`src/rtl/mmio_pkg.sv`:
```
// mmio_pkg: shared constants for the MMIO responder.
//   Register offsets inside the 6-byte window, TCTRL/STATUS bit positions,
//   and a helper that assembles the STATUS byte.
package mmio_pkg;

  localparam logic [2:0] OFF_LED    = 3'd0;
  localparam logic [2:0] OFF_SW     = 3'd1;
  localparam logic [2:0] OFF_TCNT   = 3'd2;
  localparam logic [2:0] OFF_TCTRL  = 3'd3;
  localparam logic [2:0] OFF_TXDATA = 3'd4;
  localparam logic [2:0] OFF_STATUS = 3'd5;

  localparam int TCTRL_EN_BIT   = 0;
  localparam int TCTRL_WRAP_BIT = 1;

  localparam int STATUS_EMPTY_BIT = 0;
  localparam int STATUS_FULL_BIT  = 1;
  localparam int STATUS_COUNT_LSB = 2;
  localparam int STATUS_OVF_BIT   = 5;

  function automatic logic [7:0] pack_status(input logic       ovf,
                                             input logic [2:0] count,
                                             input logic       full,
                                             input logic       empty);
    logic [7:0] s;
    s = '0;
    s[STATUS_OVF_BIT]                        = ovf;
    s[STATUS_COUNT_LSB+2:STATUS_COUNT_LSB]   = count;
    s[STATUS_FULL_BIT]                       = full;
    s[STATUS_EMPTY_BIT]                      = empty;
    return s;
  endfunction

endpackage

```
`src/rtl/io_fifo.sv`:
```
// io_fifo: synchronous FIFO with head-of-queue output.
//   clock, reset     : clock, async active-high reset (pointers/count only)
//   push, push_data  : enqueue request; accepted when not full or when a
//                      pop happens in the same cycle
//   pop              : dequeue request; ignored when empty
//   full, empty      : occupancy flags
//   count            : entries held, 0..DEPTH
//   head             : oldest entry (undefined content when empty)
module io_fifo #(
  parameter int DEPTH = 4,
  parameter int WIDTH = 8
) (
  input  logic                         clock,
  input  logic                         reset,
  input  logic                         push,
  input  logic [WIDTH-1:0]             push_data,
  input  logic                         pop,
  output logic                         full,
  output logic                         empty,
  output logic [$clog2(DEPTH+1)-1:0]   count,
  output logic [WIDTH-1:0]             head
);

  localparam int AW = $clog2(DEPTH);
  localparam int CW = $clog2(DEPTH+1);

  logic [WIDTH-1:0] mem [DEPTH];
  logic [AW-1:0]    rd_ptr;
  logic [AW-1:0]    wr_ptr;
  logic             do_push;
  logic             do_pop;

  assign full    = (count == CW'(DEPTH));
  assign empty   = (count == '0);
  assign do_pop  = pop && !empty;
  // A full FIFO can still take a push when the head leaves on the same edge.
  assign do_push = push && (!full || do_pop);
  assign head    = mem[rd_ptr];

  // Storage needs no reset: the pointers define which entries are live.
  always_ff @(posedge clock) begin
    if (do_push) mem[wr_ptr] <= push_data;
  end

  always_ff @(posedge clock or posedge reset) begin
    if (reset) begin
      rd_ptr <= '0;
      wr_ptr <= '0;
      count  <= '0;
    end else begin
      if (do_push) wr_ptr <= wr_ptr + AW'(1);
      if (do_pop)  rd_ptr <= rd_ptr + AW'(1);
      case ({do_push, do_pop})
        2'b10:   count <= count + CW'(1);
        2'b01:   count <= count - CW'(1);
        default: count <= count;
      endcase
    end
  end

endmodule

```
`src/rtl/mmio_responder.sv`:
```
// mmio_responder: memory-mapped I/O block on the 8-bit data-memory port.
//   clock, reset        : processor clock, async active-high reset
//   MemRead, wren       : data-port read / write strobes
//   address, data       : data-port address and write data
//   q, io_hit           : registered read data and "q is I/O data" flag
//   sw_in               : asynchronous switches (2-flop synchronized)
//   led_out             : LED register
//   tx_data, tx_valid   : TX FIFO head and non-empty flag
//   tx_ready            : consumer takes the head this cycle
// Window BASE_ADDR..BASE_ADDR+5: LED, SW, TCNT, TCTRL, TXDATA, STATUS.
module mmio_responder
  import mmio_pkg::*;
#(
  parameter logic [7:0] BASE_ADDR  = 8'hF0,
  parameter int         FIFO_DEPTH = 4,
  parameter int         PRESCALE   = 1
) (
  input  logic       clock,
  input  logic       reset,
  input  logic       MemRead,
  input  logic       wren,
  input  logic [7:0] address,
  input  logic [7:0] data,
  output logic [7:0] q,
  output logic       io_hit,
  input  logic [7:0] sw_in,
  output logic [7:0] led_out,
  output logic [7:0] tx_data,
  output logic       tx_valid,
  input  logic       tx_ready
);

  localparam int         CW         = $clog2(FIFO_DEPTH+1);
  localparam logic [7:0] LAST_ADDR  = BASE_ADDR + 8'd5;
  localparam logic [7:0] PRESC_LAST = 8'(PRESCALE - 1);

  logic       sel;
  logic [2:0] offset;
  logic       wr_en, rd_en;
  logic       wr_led, wr_tcnt, wr_tctrl, wr_txdata, wr_status;

  logic [7:0] sw_meta, sw_sync;
  logic [7:0] tcnt, presc;
  logic       tctrl_en, tctrl_wrap;
  logic       tick, wrap_set;
  logic       overflow;

  logic          fifo_full, fifo_empty, fifo_pop;
  logic [CW-1:0] fifo_count;
  logic [7:0]    fifo_head;
  logic [2:0]    count3;
  logic [7:0]    rd_data;

  // Window is 8-aligned, so the low address bits are the register offset.
  assign sel    = (address >= BASE_ADDR) && (address <= LAST_ADDR);
  assign offset = address[2:0];
  assign wr_en  = wren && sel;
  // A simultaneous write wins; the read is dropped.
  assign rd_en  = MemRead && sel && !wren;

  assign wr_led    = wr_en && (offset == OFF_LED);
  assign wr_tcnt   = wr_en && (offset == OFF_TCNT);
  assign wr_tctrl  = wr_en && (offset == OFF_TCTRL);
  assign wr_txdata = wr_en && (offset == OFF_TXDATA);
  assign wr_status = wr_en && (offset == OFF_STATUS);

  always_ff @(posedge clock or posedge reset) begin
    if (reset) begin
      sw_meta <= '0;
      sw_sync <= '0;
    end else begin
      sw_meta <= sw_in;
      sw_sync <= sw_meta;
    end
  end

  always_ff @(posedge clock or posedge reset) begin
    if (reset) led_out <= '0;
    else if (wr_led) led_out <= data;
  end

  // Timer: prescaler counts 0..PRESCALE-1, TCNT advances on its last value.
  assign tick     = tctrl_en && (presc == PRESC_LAST);
  assign wrap_set = tick && (tcnt == 8'hFF) && !wr_tcnt;

  always_ff @(posedge clock or posedge reset) begin
    if (reset) begin
      tcnt  <= '0;
      presc <= '0;
    end else if (wr_tcnt) begin
      tcnt  <= '0;
      presc <= '0;
    end else if (tctrl_en) begin
      if (tick) begin
        presc <= '0;
        tcnt  <= tcnt + 8'd1;
      end else begin
        presc <= presc + 8'd1;
      end
    end
  end

  always_ff @(posedge clock or posedge reset) begin
    if (reset) begin
      tctrl_en   <= 1'b0;
      tctrl_wrap <= 1'b0;
    end else begin
      if (wr_tctrl) tctrl_en <= data[TCTRL_EN_BIT];
      // Wrap set beats a same-cycle write-1-to-clear.
      if (wrap_set)
        tctrl_wrap <= 1'b1;
      else if (wr_tctrl && data[TCTRL_WRAP_BIT])
        tctrl_wrap <= 1'b0;
    end
  end

  assign fifo_pop = tx_ready && !fifo_empty;

  io_fifo #(.DEPTH(FIFO_DEPTH), .WIDTH(8)) u_fifo (
    .clock     (clock),
    .reset     (reset),
    .push      (wr_txdata),
    .push_data (data),
    .pop       (fifo_pop),
    .full      (fifo_full),
    .empty     (fifo_empty),
    .count     (fifo_count),
    .head      (fifo_head)
  );

  always_ff @(posedge clock or posedge reset) begin
    if (reset) overflow <= 1'b0;
    else if (wr_txdata && fifo_full && !fifo_pop) overflow <= 1'b1;
    else if (wr_status) overflow <= 1'b0;
  end

  assign tx_valid = !fifo_empty;
  assign tx_data  = fifo_empty ? 8'h00 : fifo_head;
  assign count3   = 3'(fifo_count);

  always_comb begin
    rd_data = 8'h00;
    case (offset)
      OFF_LED:    rd_data = led_out;
      OFF_SW:     rd_data = sw_sync;
      OFF_TCNT:   rd_data = tcnt;
      OFF_TCTRL:  rd_data = {6'b0, tctrl_wrap, tctrl_en};
      OFF_TXDATA: rd_data = tx_data;
      OFF_STATUS: rd_data = pack_status(overflow, count3, fifo_full, fifo_empty);
      default:    rd_data = 8'h00;
    endcase
  end

  always_ff @(posedge clock or posedge reset) begin
    if (reset) begin
      q      <= '0;
      io_hit <= 1'b0;
    end else if (rd_en) begin
      q      <= rd_data;
      io_hit <= 1'b1;
    end else begin
      io_hit <= 1'b0;
    end
  end

endmodule

```
`config.mk`:
```
export PLATFORM = ihp-sg13g2
export DESIGN_NAME = mmio_responder
export DESIGN_NICKNAME = d
export VERILOG_FILES = /design/src/rtl/mmio_pkg.sv /design/src/rtl/io_fifo.sv /design/src/rtl/mmio_responder.sv
export SDC_FILE = /design/constraint.sdc
export NUM_CORES = 1
export LEC_CHECK = 0
export BUFFER_PORTS_ARGS = -buffer_cell sg13g2_buf_2
export CAP_MARGIN = 30
export CORE_MARGIN = 22
export CORE_UTILIZATION = 25
export CTS_CLUSTER_SIZE = 5
export DETAILED_ROUTE_END_ITERATION = 6
export PLACE_DENSITY = 0.4
export SYNTH_ARGS = -nofsm -noshare
export SYNTH_HDL_FRONTEND = slang
export SYNTH_SLANG_ARGS = --single-unit
```
`constraint.sdc`:
```
create_clock -name clock -period 3.6 [get_ports clock]
set_clock_uncertainty 0.15 [all_clocks]
set_input_delay 0.36 -clock clock [delete_from_list [all_inputs] [get_ports clock]]
set_output_delay 0.36 -clock clock [all_outputs]
set_load 0.01 [all_outputs]
```
Word level (Yosys, flattened, before mapping)
Memories as Yosys holds them, arrays and structs flattened.
Cells that the tools add are included.
- bits in registers: 59
- latch bits: 0
- memory bits (writable): 32
- ROM bits: 0
- input bits: 29
- memories: 1
- memories (memory ; words ; width ; rd ports ; clocked after Yosys merged registers in ; write ports ; RTL line ; source):
    u_fifo.mem ; 4 ; 8 ; 1 ; 0 ; 1 ; io_fifo.sv:27 ; logic [WIDTH-1:0] mem [DEPTH];
- $add $sub $neg: 6
- multiply operators: 0
- div/mod/pow operators: 0
- $lt $le $gt $ge: 2
- equality and inequality tests: 9
- shift-type cells: 0
- multiplexer cells: 16
- bitwise operators: 0
- reductions and logical operators: 33
- operators by type and width (kind ; number):
    8-bit 2-to-1 mux ; 7
    8-bit case mux with 6 select lines ; 1
    1-bit logical AND ; 18
    8-bit by 1-bit adder with 8-bit output, second input constant ; 2
    2-bit nonzero test ; 5
    3-bit == test, second input constant ; 3
    8-bit == test, second input constant ; 1
    8-bit >= comparator, second input constant ; 1
    8-bit <= comparator, second input constant ; 1
    8-bit zero test ; 1
    1-bit 2-to-1 mux ; 7
    3-bit by 2-bit == test with 1-bit output, second input constant ; 2
    3-bit zero test ; 2
    3-bit case mux with 2 select lines ; 1
    1-bit zero test ; 5
    2-bit by 1-bit adder with 2-bit output, second input constant ; 2
    3-bit by 1-bit adder with 3-bit output, second input constant ; 1
    3-bit by 1-bit == test with 1-bit output, second input constant ; 1
    3-bit by 1-bit subtractor with 3-bit output, second input constant ; 1
    2-bit by 1-bit == test with 1-bit output, second input constant ; 1
    2-bit == test, second input constant ; 1
    2-bit AND reduction ; 1
    1-bit logical OR ; 1

Longest topological paths before layout
Gate-level depths: netlist (run 1).
- word-level depth: 8
- depth in mapped cells: 8
- depth with buffers taken out: 5

Modules after synthesis
From an unflattened synthesis (run 1), not the netlist that was laid out.
- cell total of the unflattened synthesis: 362
- area, all modules: 7834.2 µm²
- modules (own cells, without submodules) (module ; instances ; cells each ; area each (µm²) ; seq. area each (µm²)):
    mmio_responder ; 1 ; 236 ; 4504.8 ; 2547.4
    io_fifo ; 1 ; 126 ; 3329.4 ; 1910.6

Least setup slack after synthesis (run 1)
OpenSTA, ideal clock, no wires.
- path type: input to register
- start: input port address[1]
- end: memory u_fifo.mem[0][0]
- library setup time: 122 ps
- arrival time: 1445 ps
- required time: 3328 ps
- setup slack: 1884 ps
- cell stages on the path: 6
- buffers on the path: 1
- cells stage by stage: buf_8 > and2_2 > nor4_2 > nand3_1 > nor3_2 > mux2_1
- cells in the longest elaborated chain, start to end: 7
- elaborated cells between the ends (all ways): 9
- those cells by class: order compare (2); eq/ne (1); mux (2); reduce/logical (4)
- RTL lines (what ; RTL line ; source):
    start, declared ; mmio_responder.sv:22 ; input logic [7:0] address,
    8-bit >= comparator or 8-bit <= comparator (tied branches) ; mmio_responder.sv:55 ; assign sel = (address >= BASE_ADDR) && (address <= LAST_ADDR);
    1-bit logical AND ; mmio_responder.sv:55 ;
    1-bit logical AND ; mmio_responder.sv:57 ; assign wr_en = wren && sel;
    1-bit logical AND (*) ; mmio_responder.sv:64 ; assign wr_txdata = wr_en && (offset == OFF_TXDATA);
    1-bit logical AND (*) ; io_fifo.sv:37 ; assign do_push = push && (!full || do_pop);
    1-bit 2-to-1 mux (*) ; io_fifo.sv:42 ; if (do_push) mem[wr_ptr] <= push_data;
    1-bit 2-to-1 mux (implied by the code) (*) ; io_fifo.sv:42 ;
    end, declared ; io_fifo.sv:27 ;
Every way passes the cells marked *; elsewhere a longest branch is shown, timed or not.

Worst setup path after layout (run 1)
- start: register u_fifo.count[0]
- end: output port tx_data[5]
- cells in the longest elaborated chain, start to end: 2
- RTL lines (what ; RTL line ; source):
    start, declared ; io_fifo.sv:20 ; output logic [$clog2(DEPTH+1)-1:0] count,
    start signal, assigned ; io_fifo.sv:54 ; 2'b10: count <= count + CW'(1);
    start signal, assigned ; io_fifo.sv:55 ; 2'b01: count <= count - CW'(1);
    start signal, assigned ; io_fifo.sv:56 ; default: count <= count;
    3-bit zero test ; io_fifo.sv:34 ; assign empty = (count == '0);
    8-bit 2-to-1 mux ; mmio_responder.sv:138 ; assign tx_data = fifo_empty ? 8'h00 : fifo_head;
    end, declared ; mmio_responder.sv:28 ; output logic [7:0] tx_data,
Every way passes these cells.

==> out/metrics.yaml, run 1 <==
status: "complete, but fails checks"
failed_checks: "fanout limit"
taps: 0
arrival_ns: 1.58
whs_ns: 0.04144
portBuffers: 54
routed_via_density: 6.089
rsz0062_at_grt: "no"
track_usage: 0.04646
antenna_found_initial: 0
final_common_cell: "dfrbpq_1"
max-cap-violations: 0
setup_violations: 0
clk_path_buf_depth: 2
p_clk_frac: 0.358
floorplan.initialDensity: 0.2563
placed_cell_area_um2: 8363
drcViolationCount: 0
cts_made_buffers: 17
gp_congestion: 0.5260
final_antenna_net_count: 0
crit_path_start_kind: "flip-flop"
drive_gt1_frac: 0.1607
wire_per_inst_um: 33.17
cts.clk_slew.worst_paths_ns: 0.03
ios: 55
path_max_fanout: 8
timing.fmax_ghz: 0.4792
synth_area_leaders: "dfrbpq_1 (59%), mux2_1 (12%), mux4_1 (4.0%), nor2_1 (3.8%), xnor2_1 (1.7%)"
final_cell_area_um2: 9270
cts_max_level: 4
min_period_ns: 2.087
finalSetupTns_ns: 0
power_leakage_nw: 1324
final_cell_mix: "dfrbpq_1 (91), buf_2 (54), mux2_1 (51)"
die_width_um: 218.3
hold_class: "reg -> reg"
nFillCells: 1938
cts.sinks: 91
drt_iter0_markers: 79
layout-area-overhead-vs-synth_pct: 22.02
clkLatencyLatePin_ns: 0.30
drv_fanout: 1
wl_um: 15690
p_seq_frac: 0.547
vias: 2880
synth_ff_type: "dfrbpq_1"
dr.pass1.iters: 4
n_antenna_cell: 0
synthCells: 348
grt_pass1_wl_um: 23880
cp.required_ns: 3.09
synth_top_cell_by_area: "dfrbpq_1"
fin_crit_sh: 0.5797
worstSetupPathType: "reg -> out"
grt_pass1_vias: 3178
syn-cell-area_um2: 7597
drv_slew: 0
yosysSeqAreaShare: 0.5868
swShare: 0.1655
dp_hpwl_um: 12060
synth_top_area_share: 0.5868
peakVddDrop_mv: 3.808
yosysUniqueCellTypes: 31
dieArea_um2: 47660
cts_tree: "built"
core_area_um2: 29640
grt_max_degree: 17
worst_slew_pin_slew_ns: 0.6162
p_per_area_nw_per_um2: 295.3
yosys_warnings: 1
p_comb_frac: 0.096
internal_power_w: 0.002283
root_buffer: "buf_8"
num-nets-final: 499
avgSynthCellArea_um2: 21.83
overflow: 0
rows: 45
power.switching_w: 0.0004530
end_kind: "output port"
yosys_register_bits: 91
die_h_um: 218.3
slew_headroom: 0.7543
hold_violations: 0
cells by family after synthesis:
kind of cell    count (synthesis)  synth area share
simple gates                  113            0.1373
compound gates                 37           0.05060
mux                            59            0.1619
flops                          91            0.5868
other cells                     1         0.0009554
buf+inv                        29           0.02794
xor+xnor                       18           0.03439
registers in the layout, indices dropped and copies added (netlist names):
name / flops
q: 8
tctrl_wrap: 1
u_fifo.rd_ptr: 2
overflow: 1
tctrl_en: 1
sw_sync: 8
u_fifo.wr_ptr: 2
sw_meta: 8
tcnt: 8
u_fifo.count: 3
u_fifo.mem: 32
io_hit: 1
presc: 8
led_out: 8
per-layer routing:
layer	part of all wire	wire length, µm	global-route usage	vias to the layer above
Metal1	-	-	-	1529
Metal2	0.48	7497	0.1036	1323
Metal3	0.50	7922	0.08393	28
Metal4	0.017	270	0	0
Metal5	0	0	0	-
critical path: stages (launching register included):
cell and delay (ns):
dfrbpq_1 0.18, buf_1 0.14, nor3_1 0.41, buf_1 0.26, nor2b_1 0.15, buf_2 0.12
stage by stage:
stage               instances  power (W)  setup slack [ns]  utilization
global placement          443   0.001768             1.393       0.2822
detailed placement        443   0.001769             1.404       0.2822
finish                    473   0.002737             1.513       0.3128
global route              473   0.002839             1.299       0.3128
floorplan                 379   0.001692             1.847            -
CTS                       473   0.002768             1.441       0.3128
worst paths after layout:
kind / from / endpoint / slack (ns) / cells past startpoint
max in group asynchronous: reset / presc[2] / 2.35 / 5
max: u_fifo.count[0] / tx_data[5] / 1.51 / 5
max reg2reg: u_fifo.count[0] / u_fifo.mem[3][0] / 1.79 / 6
min in group asynchronous: reset / sw_meta[3] / 0.15 / 2
min: sw_meta[7] / sw_sync[7] / 0.04 / 0
min reg2reg: sw_meta[7] / sw_sync[7] / 0.04 / 0
power by group through the flow:
stage / Sequential (W) / Clock [W] / Combinational, W
6_report: 0.00150 / 0.000980 / 0.000262
5_1_grt: 0.00151 / 0.00105 / 0.000285
4_1_cts: 0.00150 / 0.00100 / 0.000266
3_5_place_dp: 0.00151 / 0 / 0.000260
3_3_place_gp: 0.00151 / 0 / 0.000260
2_1_floorplan: 0.00150 / 0 / 0.000194
layout make-up:
cell class | count | area [µm²] | share of cell area
clock inverter | 5 | 27.22 | 0.002936
clock buffer | 17 | 749.3 | 0.08084
tie | 32 | 232.2 | 0.02505
timing repair buffer | 90 | 823.7 | 0.08886
multi-input combinational | 227 | 2919 | 0.3149
inverter | 11 | 59.88 | 0.006459
sequential | 91 | 4458 | 0.4809
synth_stat cells (all sizes together), types with 7 or more instances:
cell / count
inv: 11
xnor2: 9
xor2: 9
mux2: 51
nor2: 40
mux4: 8
nand2: 11
a22oi: 7
o21ai: 11
nand3: 11
a21oi: 12
nand2b: 8
nor2b: 12
buf: 18
dfrbpq: 91
repair_timing:
action / in CTS / in global routing
hold buffers: 8 / 0
setup buffers: 0 / 0
resized for setup: 0 / 0
hold endpoints to repair: 8 / 0
Power figures use the tool's default switching activity.
==> inputs of run 2 (changes only) <==
Settings changed: PLACE_DENSITY 0.4 to 0.42.
Clock period 3.6 ns to 1.7 ns, I/O delays scaled along.
==> out/metrics.yaml, run 2 (synthesis gave the netlist of run 1 again) <==
cts.clk_slew.worst_paths_ns: 0.03
failed_checks: "fanout limit"
min_period_ns: 1.543
placed_cell_area_um2: 8500
rsz0062_at_grt: "no"
timing.fmax_ghz: 0.6480
largest_reg_flops: 32
hold_class: "in -> reg"
die_h_um: 218.3
crit_path_max_incr_delay_ns: 0.28
p_comb_frac: 0.091
dieArea_um2: 47660
hold_violations: 0
grt_pass1_wl_um: 23790
metal2Wirelength_um: 7988
r2r.worst_path.cells: 6
path_max_fanout: 7
num-nets-final: 523
path_cells: "buf_1 -> mux4_1 -> nor2b_1 -> buf_2"
cts_setup_buffers: 0
status: "complete, but fails checks"
final_antenna_net_count: 0
cp.required_ns: 1.38
cts_made_buffers: 17
wire_per_inst_um: 31.80
routed-wl-metal3_um: 7647
final_cell_mix: "dfrbpq_1 (90), buf_2 (66), mux2_1 (51)"
grt_pass1_vias: 3315
track_usage: 0.04637
drt_iter0_markers: 139
dr.pass1.iters: 4
cp.depth: 4
wl_um: 15810
slowest_stage: "dfrbpq_2"
p_per_area_nw_per_um2: 609.5
peakVddDrop_mv: 4.260
floorplan.initialDensity: 0.2563
crit_family: "buffers and inverters"
worstSetupPathType: "reg -> out"
drv_fanout: 1
cts.sinks: 91
root_buffer: "buf_8"
placed_cells: 458
final_common_cell: "dfrbpq_1"
internal_power_w: 0.004849
vias: 2995
worst_slew_pin_slew_ns: 0.2893
arrival_ns: 1.22
fin_cells: 497
p_seq_frac: 0.551
antenna_found_initial: 0
overflow: 0
dr.max_layer_used: "Metal4"
crit_path_start_kind: "flip-flop"
power.switching_w: 0.0009784
whs_ns: 0.02794
die_width_um: 218.3
layout-area-overhead-vs-synth_pct: 25.89
r2r_start: "u_fifo.count[1]"
portBuffers: 54
p_clk_frac: 0.358
cts_max_level: 4
core_area_um2: 29640
p_total_w: 0.005829
clkLatencyLatePin_ns: 0.30
end_kind: "output port"
crit_start: "u_fifo.rd_ptr[0]"
wl_metal4_um: 171
n_antenna_cell: 0
routed_via_density: 6.026
drcViolationCount: 0
min-delay-start: "tx_ready"
ios: 55
worstHoldPathCells: 4
taps: 0
final_cell_area_um2: 9564
drive_gt1_frac: 0.1831
max-cap-violations: 0
finalSetupTns_ns: 0
swShare: 0.1678
drv_slew: 0
cts_tree: "built"
top_register: "u_fifo.mem"
grt_max_degree: 17
dp_hpwl_um: 12200
crit_buf_inv: 2
setup_violations: 0
slew_headroom: 0.8846
power_leakage_nw: 1312
clk_path_buf_depth: 2
rows: 45
fin_crit_sh: 0.9078
gp_congestion: 0.5090
-- run 2: cell count changes in the layout (fill, tap and decap cells not counted), sizes merged --
cell / before / now
buf: 99 / 114
dlygate4sd3: 8 / 17
-- run 2: worst register-to-register path: stages (launching register included) --
cell and delay (ns):
dfrbpq_1 0.25, nor2_1 0.17, nand3_1 0.18, and3_1 0.16, nand3_1 0.07, buf_2 0.18, mux2_1 0.20
-- run 2: worst paths after layout --
check / endpoint / slack [ns]
max in group asynchronous: sw_sync[7] / 0.89
setup reg to reg: u_fifo.mem[1][2] / 0.21
hold reg to reg: sw_sync[1] / 0.04
hold / removal: u_fifo.count[2] / 0.03
min in group asynchronous: u_fifo.wr_ptr[0] / 0.10
setup / recovery: tx_data[4] / 0.16
-- run 2: area by class of cell --
cell class,instances,area [µm²]
flip-flops and latches,91,4460
repair buffers,114,1109
clock inverters,5,27.22
fillers,1918,20070
tie cells,32,232.2
multi-input cells,227,2927
inverters,11,59.88
clock buffers,17,749.3
-- run 2: per-layer routing --
metal | GRT usage | vias up
Metal2 | 0.1076 | 1395
Metal3 | 0.08056 | 27
Metal4 | 0 | 0
Metal1 | - | 1573
Metal5 | 0 | -
-- run 2: what timing repair did --
action                                  CTS  global route
gates resized for setup                   0             2
hold endpoints to repair                 51             0
endpoints found under the setup margin    0             4
hold buffers                             17             0
-- run 2: power by group through the flow --
| stage | clock (W) | combinational, W | sequential, W |
|---|---|---|---|
| 2_1_floorplan | 0 | 0.000410 | 0.00317 |
| 3_3_place_gp | 0 | 0.000506 | 0.00324 |
| 3_5_place_dp | 0 | 0.000508 | 0.00323 |
| 4_1_cts | 0.00214 | 0.000535 | 0.00321 |
| 5_1_grt | 0.00222 | 0.000571 | 0.00323 |
| 6_report | 0.00209 | 0.000529 | 0.00321 |
-- run 2: stage by stage --
stage	utilization	worst slack, ns
2_1_floorplan	-	0.1373
3_3_place_gp	0.2868	0.02341
3_5_place_dp	0.2868	0.006169
6_report	0.3227	0.1567
5_1_grt	0.3227	0.01817
4_1_cts	0.3224	0.01244
==> inputs of run 3 (changes only) <==
Settings changed: CORE_MARGIN 22 to 30, CORE_UTILIZATION 25 to 52, PLACE_DENSITY 0.42 to 0.77, REMOVE_ABC_BUFFERS from default to 1.
==> out/metrics.yaml, run 3 (synthesis gave the netlist of run 1 again) <==
cts_tree: "built"
final_antenna_net_count: 0
finalSetupTns_ns: 0
grt_max_degree: 17
clkLatencyLatePin_ns: 0.33
die_width_um: 180.9
whs_ns: 0.01663
top_register: "u_fifo.mem"
power_leakage_nw: 372.2
hold_class: "in -> reg"
setup_violations: 0
placed_cell_area_um2: 8450
final_cell_area_um2: 9174
r2r_end: "u_fifo.mem[2][3]"
layout-area-overhead-vs-synth_pct: 20.75
drv_fanout: 1
max-cap-violations: 0
end_kind: "output port"
routed-wl-metal3_um: 6999
drv_slew: 0
drt_iter0_markers: 107
hold_violations: 0
worstHoldPathCells: 3
status: "complete, but fails checks"
cts.clk_slew.worst_paths_ns: 0.04
dieArea_um2: 32710
core_area_um2: 14120
drcViolationCount: 0
rsz0062_at_grt: "no"
holdPathEnd: "tcnt[0]"
fin_crit_sh: 0.9292
portBuffers: 54
metal2Wirelength_um: 6962
n_antenna_cell: 0
antenna_found_initial: 0
floorplan.initialDensity: 0.5381
largest_reg_flops: 32
taps: 0
cts_made_buffers: 17
die_h_um: 180.9
wl_metal4_um: 386
worst_slew_pin_slew_ns: 0.3464
rrSetupSlack_ns: 0.19
worstSetupPathType: "reg -> out"
grt_pass1_wl_um: 22050
min-delay-start: "address[2]"
drive_gt1_frac: 0.1728
routed_via_density: 6.018
track_usage: 0.05914
failed_checks: "fanout limit"
dp_hpwl_um: 11160
r2r.worst_path.cells: 6
wl_um: 14350
timing.fmax_ghz: 0.6331
vias: 2961
dr.max_layer_used: "Metal4"
final_common_cell: "dfrbpq_1"
final_cell_mix: "dfrbpq_1 (90), buf_2 (59), mux2_1 (51)"
rows: 31
wire_per_inst_um: 29.16
cts.sinks: 91
num-nets-final: 518
slew_headroom: 0.8619
p_per_area_nw_per_um2: 542.1
peakVddDrop_mv: 15.62
crit_path_start_kind: "flip-flop"
r2r_start: "u_fifo.count[1]"
arrival_ns: 1.26
cp.required_ns: 1.38
path_max_fanout: 8
root_buffer: "buf_4"
gp_congestion: 0.5540
ios: 55
grt_pass1_vias: 3149
clk_path_buf_depth: 2
dr.pass1.iters: 4
cts_setup_buffers: 0
overflow: 0
min_period_ns: 1.580
cts_max_level: 4
## run 3: cell count changes in the layout (fill, tap and decap cells not counted)
cell and delta:
buf_16 -16, buf_2 -7, buf_4 +2, buf_8 +15, dlygate4sd3_1 +1
## run 3: worst max-delay path by stage
stage	start	endpoint	slack, ns	cells past startpoint
detailed placement	address[3]	u_fifo.mem[2][3]	0.08	7
floorplan	address[3]	u_fifo.mem[1][0]	0.12	5
CTS	u_fifo.count[1]	tx_data[7]	0.03	5
finish	u_fifo.rd_ptr[0]	tx_data[6]	0.12	4
global placement	address[3]	u_fifo.mem[2][6]	0.12	7
global route	u_fifo.count[1]	tx_data[6]	0.008	5
## run 3: layer usage
metal / vias up / GRT usage
Metal1: 1564 / -
Metal2: 1342 / 0.1363
Metal3: 55 / 0.1035
Metal4: 0 / 0
Metal5: - / 0
## run 3: report_power, final
part / switching (W) / total, W / internal (W)
clock network: 0.000521 / 0.00124 / 0.000718
registers: 0.000132 / 0.00321 / 0.00308
logic: 0.000175 / 0.000523 / 0.000347
total: 0.000828 / 0.00497 / 0.00414
## run 3: cell type report
type,instances,area (µm²)
Sequential cell,91,4460
Inverter,11,59.88
Timing Repair Buffer,109,1076
Clock buffer,17,391.9
Fill cell,655,4944
Clock inverter,5,27.22
Multi-Input combinational cell,227,2927
Tie cell,32,232.2
## run 3: per-stage QoR
step                  util  setup slack [ns]  instances  total power [W]
floorplan                -            0.1187        361         0.003567
CTS                 0.6493           0.02530        492         0.005000
global route        0.6498          0.007860        492         0.005127
global placement    0.5985            0.1181        452         0.003717
finish              0.6498            0.1204        492         0.004973
detailed placement  0.5985           0.08033        452         0.003741
## run 3: timing repair
item                       CTS  global route
hold buffers                18             0
gates resized for setup      2             1
hold endpoints to repair    54             0
setup endpoints to repair    3             5
## run 3: worst max-delay path: stages (launching register included)
cell,delay (ns)
dfrbpq_2,0.30
buf_1,0.17
mux4_1,0.18
nor2b_1,0.16
buf_2,0.13
